$ cat config.mk
export PLATFORM = asap7
export DESIGN_NAME = m2s_tracked_bridge
export DESIGN_NICKNAME = d
export VERILOG_FILES = /design/src/rtl/m2s_tracked_bridge.sv
export SDC_FILE = /design/constraint.sdc
export NUM_CORES = 1
export LEC_CHECK = 0
export BUFFER_PORTS_ARGS = -buffer_cell BUFx2_ASAP7_75t_R
export CAP_MARGIN = 10
export CORE_ASPECT_RATIO = 1.5
export CORE_MARGIN = 1
export CORE_UTILIZATION = 34
export CORNER = WC
export CTS_CLUSTER_DIAMETER = 25
export CTS_CLUSTER_SIZE = 28
export DETAILED_ROUTE_END_ITERATION = 16
export GPL_ROUTABILITY_DRIVEN = 1
export HOLD_SLACK_MARGIN = 12.0
export PLACE_DENSITY = 0.61
export SYNTH_ARGS = -nofsm -noshare
export SYNTH_HDL_FRONTEND = slang
export SYNTH_SLANG_ARGS = --single-unit
$ cat constraint.sdc
# times in ps, capacitances in fF
create_clock -name clk -period 1490 [get_ports clk]
set_input_delay 149 -clock clk [delete_from_list [all_inputs] [get_ports clk]]
set_output_delay 149 -clock clk [all_outputs]
set_load 0.5 [all_outputs]
$ cat src/rtl/m2s_tracked_bridge.sv
// Request/response bridge between the HDL access generator and the multi2sim step logic.
// Optional feature macro: M2S_BRIDGE_ID_CHECK_EN (drop responses for non-busy IDs, sticky err_bad_id).

module m2s_tracked_bridge_fifo #(
  parameter int W          = 8,
  parameter int DEPTH_LOG2 = 3
) (
  input  logic         clk,
  input  logic         rst_n,
  input  logic         push,
  input  logic [W-1:0] wdata,
  input  logic         pop,
  output logic [W-1:0] rdata,
  output logic         empty,
  output logic         full
);
  localparam int DEPTH = 1 << DEPTH_LOG2;
  localparam int PTR_W = DEPTH_LOG2 + 1;

  logic [W-1:0]     mem_r [DEPTH];
  logic [PTR_W-1:0] wr_ptr_r;
  logic [PTR_W-1:0] rd_ptr_r;
  logic             empty_s;
  logic             full_s;
  logic             pop_ok_s;

  assign empty_s  = (wr_ptr_r == rd_ptr_r);
  assign full_s   = (wr_ptr_r[DEPTH_LOG2] != rd_ptr_r[DEPTH_LOG2]) &&
                    (wr_ptr_r[DEPTH_LOG2-1:0] == rd_ptr_r[DEPTH_LOG2-1:0]);
  assign pop_ok_s = pop && !empty_s;
  assign empty    = empty_s;
  assign full     = full_s;
  // Head is forced to zero while empty so stale storage never reaches the ports.
  assign rdata    = empty_s ? {W{1'b0}} : mem_r[rd_ptr_r[DEPTH_LOG2-1:0]];

  // Storage write; no reset needed because the head is masked while empty.
  always_ff @(posedge clk) begin
    if (push) begin
      mem_r[wr_ptr_r[DEPTH_LOG2-1:0]] <= wdata;
    end
  end

  // Read/write pointers.
  always_ff @(posedge clk or negedge rst_n) begin
    if (!rst_n) begin
      wr_ptr_r <= '0;
      rd_ptr_r <= '0;
    end else begin
      if (push) begin
        wr_ptr_r <= wr_ptr_r + PTR_W'(1);
      end
      if (pop_ok_s) begin
        rd_ptr_r <= rd_ptr_r + PTR_W'(1);
      end
    end
  end
endmodule

module m2s_tracked_bridge #(
  parameter int ADDR_W         = 31,
  parameter int DATA_W         = 32,
  parameter int ID_W           = 4,
  parameter int REQ_DEPTH_LOG2 = 3,
  parameter int RSP_DEPTH_LOG2 = 3
) (
  input  logic              clk,
  input  logic              rst_n,
  input  logic              req_valid,
  output logic              req_ready,
  input  logic              req_rw,
  input  logic [ADDR_W-1:0] req_addr,
  input  logic [DATA_W-1:0] req_data,
  output logic [ID_W-1:0]   req_id,
  output logic              sim_req_valid,
  input  logic              sim_req_ready,
  output logic              sim_req_rw,
  output logic [ADDR_W-1:0] sim_req_addr,
  output logic [DATA_W-1:0] sim_req_data,
  output logic [ID_W-1:0]   sim_req_id,
  input  logic              sim_rsp_valid,
  output logic              sim_rsp_ready,
  input  logic [ID_W-1:0]   sim_rsp_id,
  input  logic [DATA_W-1:0] sim_rsp_data,
  output logic              rsp_valid,
  input  logic              rsp_ready,
  output logic [ID_W-1:0]   rsp_id,
  output logic [DATA_W-1:0] rsp_data,
  output logic [ID_W-1:0]   next_id_out,
  output logic              id_avail,
  output logic [ID_W:0]     outstanding,
  output logic              err_bad_id
);
  localparam int NUM_IDS = 1 << ID_W;
  localparam int OUT_W   = ID_W + 1;
  localparam int REQ_W   = 1 + ADDR_W + DATA_W + ID_W;
  localparam int RSP_W   = ID_W + DATA_W;

  logic [NUM_IDS-1:0] busy_r;
  logic [OUT_W-1:0]   outstanding_r;
  logic [ID_W-1:0]    next_id_s;
  logic               id_avail_s;
  logic               req_full_s;
  logic               req_empty_s;
  logic               rsp_full_s;
  logic               rsp_empty_s;
  logic               req_fire_s;
  logic               rsp_in_fire_s;
  logic               rsp_push_s;
  logic               rsp_pop_s;
  logic               free_s;
  logic [NUM_IDS-1:0] alloc_mask_s;
  logic [NUM_IDS-1:0] free_mask_s;
  logic [REQ_W-1:0]   req_head_s;
  logic [RSP_W-1:0]   rsp_head_s;

  // Lowest free ID from the registered bitmap only.
  always_comb begin
    next_id_s = {ID_W{1'b0}};
    for (int i = NUM_IDS - 1; i >= 0; i--) begin
      if (!busy_r[i]) begin
        next_id_s = ID_W'(i);
      end else begin
        next_id_s = next_id_s;
      end
    end
  end

  assign id_avail_s    = ~(&busy_r);
  assign req_fire_s    = req_valid && !req_full_s && id_avail_s;
  assign rsp_in_fire_s = sim_rsp_valid && !rsp_full_s;
  assign rsp_pop_s     = !rsp_empty_s && rsp_ready;
  assign rsp_id        = rsp_head_s[RSP_W-1:DATA_W];
  assign rsp_data      = rsp_head_s[DATA_W-1:0];
  // Releasing an ID that is already free must not disturb the count.
  assign free_s        = rsp_pop_s && busy_r[rsp_id];
  assign alloc_mask_s  = req_fire_s ? (NUM_IDS'(1) << next_id_s) : {NUM_IDS{1'b0}};
  assign free_mask_s   = free_s ? (NUM_IDS'(1) << rsp_id) : {NUM_IDS{1'b0}};

`ifdef M2S_BRIDGE_ID_CHECK_EN
  logic bad_id_s;
  logic err_bad_id_r;

  assign bad_id_s   = rsp_in_fire_s && !busy_r[sim_rsp_id];
  assign rsp_push_s = rsp_in_fire_s && busy_r[sim_rsp_id];
  assign err_bad_id = err_bad_id_r;

  // Sticky flag for responses carrying an ID nobody is waiting on.
  always_ff @(posedge clk or negedge rst_n) begin
    if (!rst_n) begin
      err_bad_id_r <= 1'b0;
    end else if (bad_id_s) begin
      err_bad_id_r <= 1'b1;
    end
  end
`else
  assign rsp_push_s = rsp_in_fire_s;
  assign err_bad_id = 1'b0;
`endif

  // Busy bitmap and outstanding counter.
  always_ff @(posedge clk or negedge rst_n) begin
    if (!rst_n) begin
      busy_r        <= {NUM_IDS{1'b0}};
      outstanding_r <= {OUT_W{1'b0}};
    end else begin
      busy_r <= (busy_r & ~free_mask_s) | alloc_mask_s;
      case ({req_fire_s, free_s})
        2'b10:   outstanding_r <= outstanding_r + OUT_W'(1);
        2'b01:   outstanding_r <= outstanding_r - OUT_W'(1);
        default: outstanding_r <= outstanding_r;
      endcase
    end
  end

  m2s_tracked_bridge_fifo #(.W(REQ_W), .DEPTH_LOG2(REQ_DEPTH_LOG2)) u_req_fifo (
    .clk   (clk),
    .rst_n (rst_n),
    .push  (req_fire_s),
    .wdata ({req_rw, req_addr, req_data, next_id_s}),
    .pop   (sim_req_ready),
    .rdata (req_head_s),
    .empty (req_empty_s),
    .full  (req_full_s)
  );

  m2s_tracked_bridge_fifo #(.W(RSP_W), .DEPTH_LOG2(RSP_DEPTH_LOG2)) u_rsp_fifo (
    .clk   (clk),
    .rst_n (rst_n),
    .push  (rsp_push_s),
    .wdata ({sim_rsp_id, sim_rsp_data}),
    .pop   (rsp_ready),
    .rdata (rsp_head_s),
    .empty (rsp_empty_s),
    .full  (rsp_full_s)
  );

  assign {sim_req_rw, sim_req_addr, sim_req_data, sim_req_id} = req_head_s;
  assign sim_req_valid = !req_empty_s;
  assign sim_rsp_ready = !rsp_full_s;
  assign rsp_valid     = !rsp_empty_s;
  assign req_ready     = !req_full_s && id_avail_s;
  assign req_id        = next_id_s;
  assign next_id_out   = next_id_s;
  assign id_avail      = id_avail_s;
  assign outstanding   = outstanding_r;
endmodule

==> impl_results.md, run 1 <==
* F_max at 0.921 GHz
* Postcts setup bufs at 0
* Antenna fix cells at 0
* Max Cap Violations at 0
* Post-CTS Hold Fix Bufs at 0
* Gpl congestion at 0.545
* Routed wire per std cell at 2.42 microns
* Layout cell share with drive strength beyond 1 at 19.2%
* Setup-failing EPs final at 0
* Clk slew on worst S/H paths at 26 ps
* Area growth, synth to finish at 4.67%
* CP max FO at 74
* Post-synth ARST share at 4.26%
* CTS tree: done
* CP cell instances: BUFx5 > XNOR2x2 > NAND2x1 > OR3x1 > OAI21x1 > INVx5 > OA221x2 > OA33x2 > AOI22x1 > NOR2x1 > FAx1 > INVx1 > FAx1 > INVx1 > NAND2x1 > OA21x2 > XNOR2x1
* Unrepaired setup endpoints after global routing: false
* Status: finished clean
* Total gr overflow at 0
* IO Port Bufs at 227
* DRT M2 WL at 5090 microns
* Avg Cell Area, Syn at 0.124 sq um
* Rel. slew slack at 11.0%
* Peak VDD IR at 1.61 mV
* WS Path Type: reg -> reg
* Vias per cell at 7.34
* YS warnings at 1
* Setup crit start kind: register
* Minimum clock period at 1086 ps
* Number of global-route vias before repair at 33900
* Site row count at 187
* Clock latency on the worst-skew pair at 125 ps
* Syn Inst Count at 4692
* Ranking of synthesized cells by area: DFFHQNx1 42%, AO21x1 13%, NOR2x1 12%
* Total GRT Usage at 7.71%
* Netlist cell types at 44
* Cell area after synthesis at 584 sq um
* CTS root buf: BUFx16f
* Drt drc at 0
* First-pass GRT wire length at 18700 microns
* HP Class: in -> async
* Signal arrival time at the worst endpoint at 1174 ps
* Die height at 52.7 microns
* DP Wirelength at 7470 microns
* DR iter-0 viols at 723
* Final Worst Setup Slack at 404 ps
* Pwr Density at 5290 mW/mm^2
* First-pass DRT Iterations at 4
* Inserted Clock Buffers at 37
* Worst Skew at 13.9 ps
* Pre-CTS setup slack at 405 ps
* Final nets at 4787
* Pin count of the biggest net entering global routing at 97
* Antenna Nets Post-Route at 0
* Most frequent cell after synthesis: AO21x1
* DR vias at 37800
* Fin. max-slew vios at 0
* Core Area at 0.00171 sq mm
* Fill count at 8049
* Period Utilization, post-route at 72.9%
* Post-synthesis sequential area ratio at 44.0%
* DIE WIDTH at 35.8 microns
* Slowest cell on crit path: BUFx5
* P_leak at 6460 nW
* Finished Core Util at 35.8%
* M3 wire len at 6010 microns
* Area leader, netlist: DFFHQNx1
* CP required at 1578 ps
* H-tree depth at 2
* Area share of the largest cell type after synthesis at 41.6%
* Tightest Pin Transition at 285 ps
* Total detailed-routing wirelength at 12500 microns
* Initial Utilization at 34.2%
* Die area at 0.00189 sq mm
* Setup tns final at 0 ps
* Clock sinks at 869
* IO Count at 229
* #FFs+latches synth at 869
* Post-synth top cells: 845 x AO21x1, 832 x DFFHQNx1, 775 x NOR2x1, 452 x INVx1, 438 x NAND2x1
* M4 Wirelength at 1130 microns
* Worst setup EP type: register
* Post-CTS sizing at 0
* Prevailing post-synth register cell: DFFHQNx1
* Clk buf depth at 3
* Final Hold Viols at 0
* CP peak stage delay at 104 ps
-- through the flow --
stage / hold slack (ps) / power [W] / instance area (sq um) / instances
after floorplan: 83.2 / 0.00262 / 585 / 4728
after global placement: 86.6 / 0.00287 / 593 / 5108
after detailed placement: 86.8 / 0.00288 / 593 / 5108
after CTS: 23.9 / 0.00325 / 611 / 5156
after global routing: 32.8 / 0.00337 / 611 / 5156
final: 37.3 / 0.00323 / 611 / 5156
-- worst paths after layout --
kind | cells after the start | from | to | slack (ps)
worst max-delay path | 17 | u_rsp_fifo.rd_ptr_r[1] | outstanding[3] | 404
worst min-delay path | 1 | rst_n | u_rsp_fifo.wr_ptr_r[2] | 37
worst max register to register | 17 | u_rsp_fifo.rd_ptr_r[1] | outstanding[3] | 404
worst min register to register | 1 | outstanding[0] | outstanding[0] | 86
max in group asynchronous | 2 | rst_n | u_req_fifo.rd_ptr_r[0] | 1295
min in group clk | 3 | sim_req_ready | u_req_fifo.rd_ptr_r[0] | 66
-- cells in the final DEF, fill, tap and decap left out, types with 5 or more instances in the layout --
master and instances:
XNOR2x2 20, AOI211x1 6, AND2x2 75, NAND2x1 438
BUFx6f 8, OR3x1 216, OR2x2 5, TIEHIx1 37
OA21x2 20, INVx1 449, BUFx3 9, BUFx16f 5
AO21x2 8, NOR2x1 775, DFFHQNx1 832, AND3x1 125
BUFx5 24, DFFASRHQNx1 37, BUFx24 33, OA211x2 415
BUFx2 253, AO21x1 845
-- state kept, by name (all words and copies together), names as in the netlist --
| register | flops |
|---|---|
| u_rsp_fifo.wr_ptr_r | 4 |
| u_req_fifo.mem_r | 544 |
| outstanding | 5 |
| u_rsp_fifo.rd_ptr_r | 4 |
| u_req_fifo.rd_ptr_r | 4 |
| u_req_fifo.wr_ptr_r | 4 |
| u_rsp_fifo.mem_r | 288 |
| busy_r | 16 |
-- logic make-up after synthesis --
| group | count (synthesis) | share of synthesized area [%] |
|---|---|---|
| AND/OR/NAND/NOR | 1650 | 24.8 |
| AO/OA/AOI/OAI | 1312 | 22.1 |
| flip-flops | 869 | 44.0 |
| buffers and inverters | 831 | 8.36 |
| XOR/XNOR | 26 | 0.724 |
| adder cells (fa/ha/maj) | 2 | 0.0699 |
| other | 2 | 0.0150 |
-- per-layer routing --
metal | up-vias | GRT usage (%) | share of wire (%)
M6 | 0 | 0 | 0
M2 | 20900 | 17.9 | 41
M5 | 0 | 1.26 | 2.0
M3 | 1533 | 16.0 | 48
M1 | 15300 | - | -
M7 | - | 0 | 0
M4 | 123 | 2.22 | 9.1
-- critical path: cells and delay by family, from the launching register on --
kind	cells	cell delay, ps
simple gates	4	208
compound gates	5	314
xor+xnor	2	101
fa+ha+maj	2	103
buf+inv	4	209
flops	1	99
-- where the power goes --
group | total (W) | switching (W) | internal (W)
sequential | 0.00127 | 0.000204 | 0.00107
clock | 0.000379 | 0.000179 | 0.000200
combinational | 0.00158 | 0.000716 | 0.000860
total | 0.00323 | 0.00110 | 0.00213
-- cell type report --
cell class	count	area [sq um]	share of cell area, %
clock inverter	3	1.37	0.224
inverter	456	20.2	3.31
tie	38	1.66	0.272
tap	468	13.6	2.23
multi-input combinational	2990	278	45.5
sequential	869	257	42.0
clock buffer	45	16.5	2.71
timing repair buffer	287	22.7	3.71
Note: power is estimated with default switching activity, not from simulation.
==> inputs of run 2 (changes only) <==
Clock period 1490 ps to 1030 ps, I/O delays scaled along.
==> run 2 against run 1 <==
Register-to-register slack worse by 330 ps. Combinational power up 45%. Clock-buffer cell count shrank 3.
==> impl_results.md, run 2 (synthesis gave the netlist of run 1 again) <==
* Die height at 52.7 microns (unchanged)
* Signal arrival time at the worst endpoint at 857 ps (-317 ps)
* CTS root buf: BUFx16f
* IO Port Bufs at 227 (unchanged)
* First-pass GRT wire length at 18900 microns (+1.2%)
* Pin count of the biggest net entering global routing at 88 (-9.3%)
* Slowest cell on crit path: BUFx3
* Worst Skew at 12.3 ps (-1.61 ps)
* CP max FO at 81 (+9.5%)
* DIE WIDTH at 35.8 microns (unchanged)
* CP peak stage delay at 135 ps (+31 ps)
* F_max at 1.04 GHz
* IO Count at 229 (unchanged)
* CTS tree: done
* Antenna Nets Post-Route at 0 (unchanged)
* Gpl congestion at 0.554 (+1.7%)
* Initial Utilization at 34.2% (unchanged)
* HP Class: in -> reg
* CP cell instances: BUFx5 > BUFx6f > BUFx3 > NAND2x1 > OA211x2 > OR3x1 > AND3x1 > BUFx2
* Final Power at 0.00467 W (+45%)
* Tightest Pin Transition at 259 ps (-25.6 ps)
* DR vias at 38000 (+0.52%)
* P_leak at 6520 nW (+0.91%)
* Number of global-route vias before repair at 34400 (+1.3%)
* H-tree depth at 2 (unchanged)
* Pre-CTS setup slack at 76.8 ps (-329 ps)
* Total GRT Usage at 7.82% (+0.11 points)
* Area of the multi-input gates at 278 sq um (unchanged)
* Finished Core Util at 36.0% (+0.24 points)
* Critical R2R Capture: outstanding[3]
* Max Cap Violations at 0 (unchanged)
* Pwr Density at 7600 mW/mm^2 (+44%)
* Min-delay src: req_addr[15]
* Fill count at 7910 (-1.7%)
* Endpoint, Worst Hold: u_req_fifo.mem_r[2][51]
* CP Buf/Inv Count at 4 (unchanged)
* Rel. slew slack at 19.0% (+8.0 points)
* Hold path depth at 2
* Vias per cell at 7.30 (-0.58%)
* Setup tns final at 0 ps (unchanged)
* Clk slew on worst S/H paths at 30 ps (+4 ps)
* Final Hold Viols at 0 (unchanged)
* First-pass DRT Iterations at 4 (unchanged)
* Layout cell share with drive strength beyond 1 at 20.2% (+0.97 points)
* WS Path Type: reg -> out
* Fin. max-slew vios at 0 (unchanged)
* Cells on worst reg2reg path at 16 (-1)
* Status: finished clean
* Period Utilization, post-route at 93.2%
* Antenna fix cells at 0 (unchanged)
* DR iter-0 viols at 901 (+25%)
* Worst setup EP type: primary output
* CP required at 927 ps (-651 ps)
* Final Worst Setup Slack at 69.7 ps (-335 ps)
* Unrepaired setup endpoints after global routing: false
* DP Wirelength at 7770 microns (+4.0%)
* Reg2reg start: u_rsp_fifo.rd_ptr_r[0]
* Setup crit start kind: register
* Commonest cells after routing, fill and taps aside: 845 x AO21x1, 832 x DFFHQNx1, 775 x NOR2x1, 449 x INVx1, 438 x NAND2x1
* Final nets at 4845 (+1.2%)
* Setup-failing EPs final at 0 (unchanged)
* Core Area at 0.00171 sq mm (unchanged)
* Peak VDD IR at 2.22 mV (+38%)
* Clk buf depth at 3 (unchanged)
* Site row count at 187 (unchanged)
* Inserted Clock Buffers at 37 (unchanged)
* Area growth, synth to finish at 5.37%
* R2r setup slk at 74 ps (-331 ps)
* Drt drc at 0 (unchanged)
* Clock latency on the worst-skew pair at 123 ps (-2 ps)
* Clock sinks at 869 (unchanged)
* Leading cell type in the layout, fill and taps excluded: AO21x1
* Total detailed-routing wirelength at 12600 microns (+1.2%)
* Minimum clock period at 960 ps
* Largest delay share family, worst path: buffers and inverters
* Routed wire per std cell at 2.43 microns (+0.14%)
* Postcts setup bufs at 0 (unchanged)
* Total gr overflow at 0 (unchanged)
* Largest register FFs at 544 (unchanged)
* Storage cell area at 257 sq um (unchanged)
* Die area at 0.00189 sq mm (unchanged)
==> run 2: changes by cell type in the layout (fill, tap and decap cells not counted) <==
| cell | change |
|---|---|
| BUFx2 | +45 |
| BUFx3 | +14 |
| BUFx5 | -5 |
| BUFx6f | +2 |
| BUFx24 | -1 |
| CKINVDCx11 | +1 |
| CKINVDCx12 | +1 |
| CKINVDCx16 | -1 |
| CKINVDCx20 | -1 |
| CKINVDCx9p33 | +1 |
| INVx8 | +1 |
==> run 2: worst max-delay path by stage <==
| stage | startpoint | cells past startpoint | to | slack (ps) |
|---|---|---|---|---|
| after CTS | u_rsp_fifo.rd_ptr_r[0] | 8 | rsp_data[18] | 33 |
| after detailed placement | u_rsp_fifo.rd_ptr_r[0] | 16 | outstanding[3] | 77 |
| after global placement | u_rsp_fifo.rd_ptr_r[0] | 16 | outstanding[3] | 78 |
| after global routing | u_rsp_fifo.rd_ptr_r[0] | 16 | outstanding[3] | 36 |
| final | u_rsp_fifo.rd_ptr_r[0] | 8 | rsp_data[18] | 70 |
| after floorplan | u_rsp_fifo.rd_ptr_r[2] | 16 | outstanding[3] | 206 |
==> run 2: what timing repair did <==
action | CTS | global route
setup endpoints to repair | 0 | 6
hold buffers | 40 | 0
resized for setup | 0 | 1
hold endpoints to repair | 197 | 0
==> run 2: area by class of cell <==
| class | count | area share (%) |
|---|---|---|
| inverters | 456 | 3.29 |
| clock inverters | 5 | 0.275 |
| multi-input cells | 2990 | 45.2 |
| flip-flops and latches | 869 | 41.7 |
| clock buffers | 42 | 2.60 |
| repair buffers | 345 | 4.40 |
| well taps | 468 | 2.22 |
| tie cells | 38 | 0.270 |
==> run 2: metrics by stage <==
| stage | instance area [sq um] | cells | hold WS (ps) |
|---|---|---|---|
| detailed placement | 594 | 5126 | 86.3 |
| global placement | 594 | 5126 | 86.0 |
| finish | 615 | 5213 | 24.8 |
| CTS | 615 | 5213 | 12.1 |
| floorplan | 585 | 4728 | 74.8 |
| global route | 615 | 5213 | 13.3 |
==> run 2: routing by layer <==
layer  global-route usage [%]  up-vias  wire [microns]
M7                          0        -               0
M6                          0        0               0
M5                       1.13        0             211
M4                       2.53      121            1140
M3                       16.5     1441            6220
M2                       17.7    21100            5070
M1                          -    15400               -
==> run 2: worst reg2reg max path: cells and delay by family (launching register included) <==
| family | cells | stage delay [ps] |
|---|---|---|
| compound gates | 6 | 345 |
| buf+inv | 4 | 222 |
| simple gates | 3 | 122 |
| flops | 1 | 118 |
| fa+ha+maj | 2 | 102 |
| xor+xnor | 1 | 17 |
==> run 2: report_power, final <==
group | switching [W] | internal, W | total, W
clock | 0.000260 | 0.000281 | 0.000541
sequential | 0.000298 | 0.00155 | 0.00185
combinational | 0.00104 | 0.00124 | 0.00229
total | 0.00160 | 0.00307 | 0.00467
==> inputs of run 3 (changes only) <==
Settings changed: CORE_ASPECT_RATIO 1.5 to 0.5, RECOVER_POWER set to 50.
==> run 3 against run 2 <==
The flow now finishes with violations (slew limit). Final cell count is 3.6% lower. Non-clock buffer count fell by 46. Design area down 1.3%. Register-to-register slack better by 5 ps. Clock power rose by 1%. Flip-flop and latch count unchanged. Clock-buffer cell count is 3 higher. Core utilization shrank 0.48 points. Global-route usage is essentially flat. Die area increased by 0.35%. Critical endpoint is now sim_req_addr[9]. Worst hold slack got worse by 0.13 ps.
==> impl_results.md, run 3 (synthesis gave the netlist of run 1 again) <==
* Placed Area at 589 sq um (-0.88%)
* Peak VDD IR at 3.28 mV (+48%)
* Final Hold Viols at 0 (unchanged)
* Clock sinks at 869 (unchanged)
* DIE WIDTH at 60.6 microns (+69%)
* Minimum clock period at 976 ps (+16.2 ps)
* H-tree depth at 2 (unchanged)
* P_leak at 6420 nW (-1.4%)
* Hold Slack at 24.6 ps (-0.131 ps)
* Post-CTS sizing at 0 (unchanged)
* Internal Power at 0.00310 W (+0.96%)
* Setup crit start kind: register
* Rel. slew slack at -98.0% (-120 points)
* Total gr overflow at 0 (unchanged)
* # placed instances at 4966 (-3.1%)
* Status: finished with violations
* Pin count of the biggest net entering global routing at 95 (+8.0%)
* First-pass DRT Iterations at 4 (unchanged)
* Period Utilization, post-route at 94.8% (+1.6 points)
* Antenna fix cells at 0 (unchanged)
* Final Worst Setup Slack at 53.6 ps (-16.2 ps)
* Final instance area at 607 sq um (-1.3%)
* Tightest Pin Transition at 634 ps (+374 ps)
* Antenna Nets Post-Route at 0 (unchanged)
* Pwr Density at 7750 mW/mm^2 (+2.0%)
* Site row count at 108 (-42%)
* IO Port Bufs at 227 (unchanged)
* Setup-failing EPs final at 0 (unchanged)
* IO Count at 229 (unchanged)
* Failing checks: slew limit
* DRT M2 WL at 4960 microns (-2.2%)
* Routed wire per std cell at 2.52 microns (+3.9%)
* Fill count at 7756 (-1.9%)
* Layout cell share with drive strength beyond 1 at 19.4% (-0.81 points)
* Commonest cells after routing, fill and taps aside: 845 x AO21x1, 832 x DFFHQNx1, 776 x NOR2x1, 449 x INVx1, 439 x NAND2x1
* Worst Skew at 12.8 ps (+0.573 ps)
* Signal arrival time at the worst endpoint at 873 ps (+16 ps)
* Setup tns final at 0 ps (unchanged)
* First-pass GRT wire length at 19100 microns (+1.0%)
* Unrepaired setup endpoints after global routing: false
* Total detailed-routing wirelength at 12700 microns (+0.21%)
* Post-route insts no fill at 5026 (-3.6%)
* Gpl congestion at 0.562 (+1.4%)
* Fin. max-slew vios at 1072 (+1072)
* Combinational share of power at 49.1% (+0.2 points)
* Sw Share at 34.0% (-0.18 points)
* DR iter-0 viols at 844 (-6.3%)
* CP required at 927 ps (about the same)
* DP Wirelength at 7280 microns (-6.3%)
* Number of global-route vias before repair at 35800 (+4.3%)
* Largest register FFs at 544 (unchanged)
* WS Path Type: reg -> out
* F_max at 1.02 GHz (-1.7%)
* Clk network pwr share at 11.6% (about the same)
* Worst setup EP type: primary output
* CTS root buf: BUFx16f
* DR vias at 38900 (+2.2%)
* M4 Wirelength at 843 microns (-26%)
* Final nets at 4799 (-0.95%)
* Initial Utilization at 34.2% (about the same)
* CP max FO at 68 (-16%)
* Drt drc at 0 (unchanged)
* Clk buf depth at 3 (unchanged)
* NetSw at 0.00160 W (+0.16%)
* Clk slew on worst S/H paths at 32 ps (about the same)
* Pre-CTS setup slack at 85.4 ps (+8.57 ps)
* CTS tree: done
* Die area at 0.00190 sq mm (+0.35%)
* Max Cap Violations at 0 (unchanged)
* Total GRT Usage at 7.77% (-0.048 points)
* Die height at 31.3 microns (-41%)
* Area growth, synth to finish at 3.98%
* Core Area at 0.00171 sq mm (about the same)
* M3 wire len at 6300 microns (+1.2%)
* Inserted Clock Buffers at 37 (unchanged)
* Vias per cell at 7.74 (+6.0%)
* Clock latency on the worst-skew pair at 121 ps (about the same)
* Seq pwr share at 39.3% (-0.2 points)
* Leading cell type in the layout, fill and taps excluded: AO21x1
* HP Class: in -> reg
-- run 3: cell types whose count changed in the layout (fill, tap and decap cells not counted), moves of 3 or more --
cell	previous run	this run
BUFx2	298	280
BUFx3	23	7
BUFx5	19	12
BUFx6f	10	7
-- run 3: worst max-delay path: stages, from the launching register on --
cell         delay, ps
DFFASRHQNx1         94
BUFx5              104
BUFx3              141
BUFx3              151
NAND2x1             27
OA211x2             62
OR3x1               50
AND3x1              33
BUFx2               34
-- run 3: metal layers --
layer / global-route usage [%] / up-vias / part of all wire [%]
M6: 0 / 2 / 0
M7: 0 / - / 0.032
M3: 16.7 / 1719 / 50
M5: 2.23 / 2 / 4.5
M2: 17.3 / 21500 / 39
M1: - / 15300 / -
M4: 1.37 / 328 / 6.7
-- run 3: power by group through the flow --
stage / Combinational, W / Clock, W / Sequential, W
after floorplan: 0.00194 / 0 / 0.00184
after global placement: 0.00227 / 0 / 0.00187
after detailed placement: 0.00229 / 0 / 0.00188
after CTS: 0.00231 / 0.000557 / 0.00185
after global routing: 0.00244 / 0.000579 / 0.00187
final: 0.00231 / 0.000548 / 0.00185
-- run 3: layout make-up --
class,count,area (sq um),share of cell area (%)
repair buffers,299,22.9,3.78
tie cells,38,1.66,0.274
clock buffers,45,16.5,2.73
well taps,326,9.51,1.57
inverters,456,20.2,3.33
clock inverters,3,1.37,0.226
flip-flops and latches,869,257,42.3
multi-input cells,2990,278,45.8
-- run 3: timing repair --
item | in CTS | in global routing
hold buffers | 12 | 0
hold endpoints to repair | 37 | 0
setup buffers | 0 | 0
-- run 3: path summary, 6_finish.rpt --
path | end | slack (ps) | depth (start not counted) | startpoint
max | sim_req_addr[9] | 54 | 8 | u_req_fifo.rd_ptr_r[0]
min | u_req_fifo.mem_r[2][20] | 25 | 2 | req_data[16]
max reg2reg | outstanding[3] | 78 | 16 | u_rsp_fifo.rd_ptr_r[0]
min reg2reg | outstanding[0] | 86 | 1 | outstanding[0]
max in group asynchronous | u_rsp_fifo.rd_ptr_r[3] | 825 | 4 | rst_n
min in group asynchronous | u_req_fifo.wr_ptr_r[0] | 48 | 3 | rst_n
-- run 3: metrics by stage --
stage	total power (W)	utilization, %
floorplan	0.00378	-
global placement	0.00414	34.5
detailed placement	0.00417	34.5
CTS	0.00471	35.6
global route	0.00489	35.6
finish	0.00471	35.6
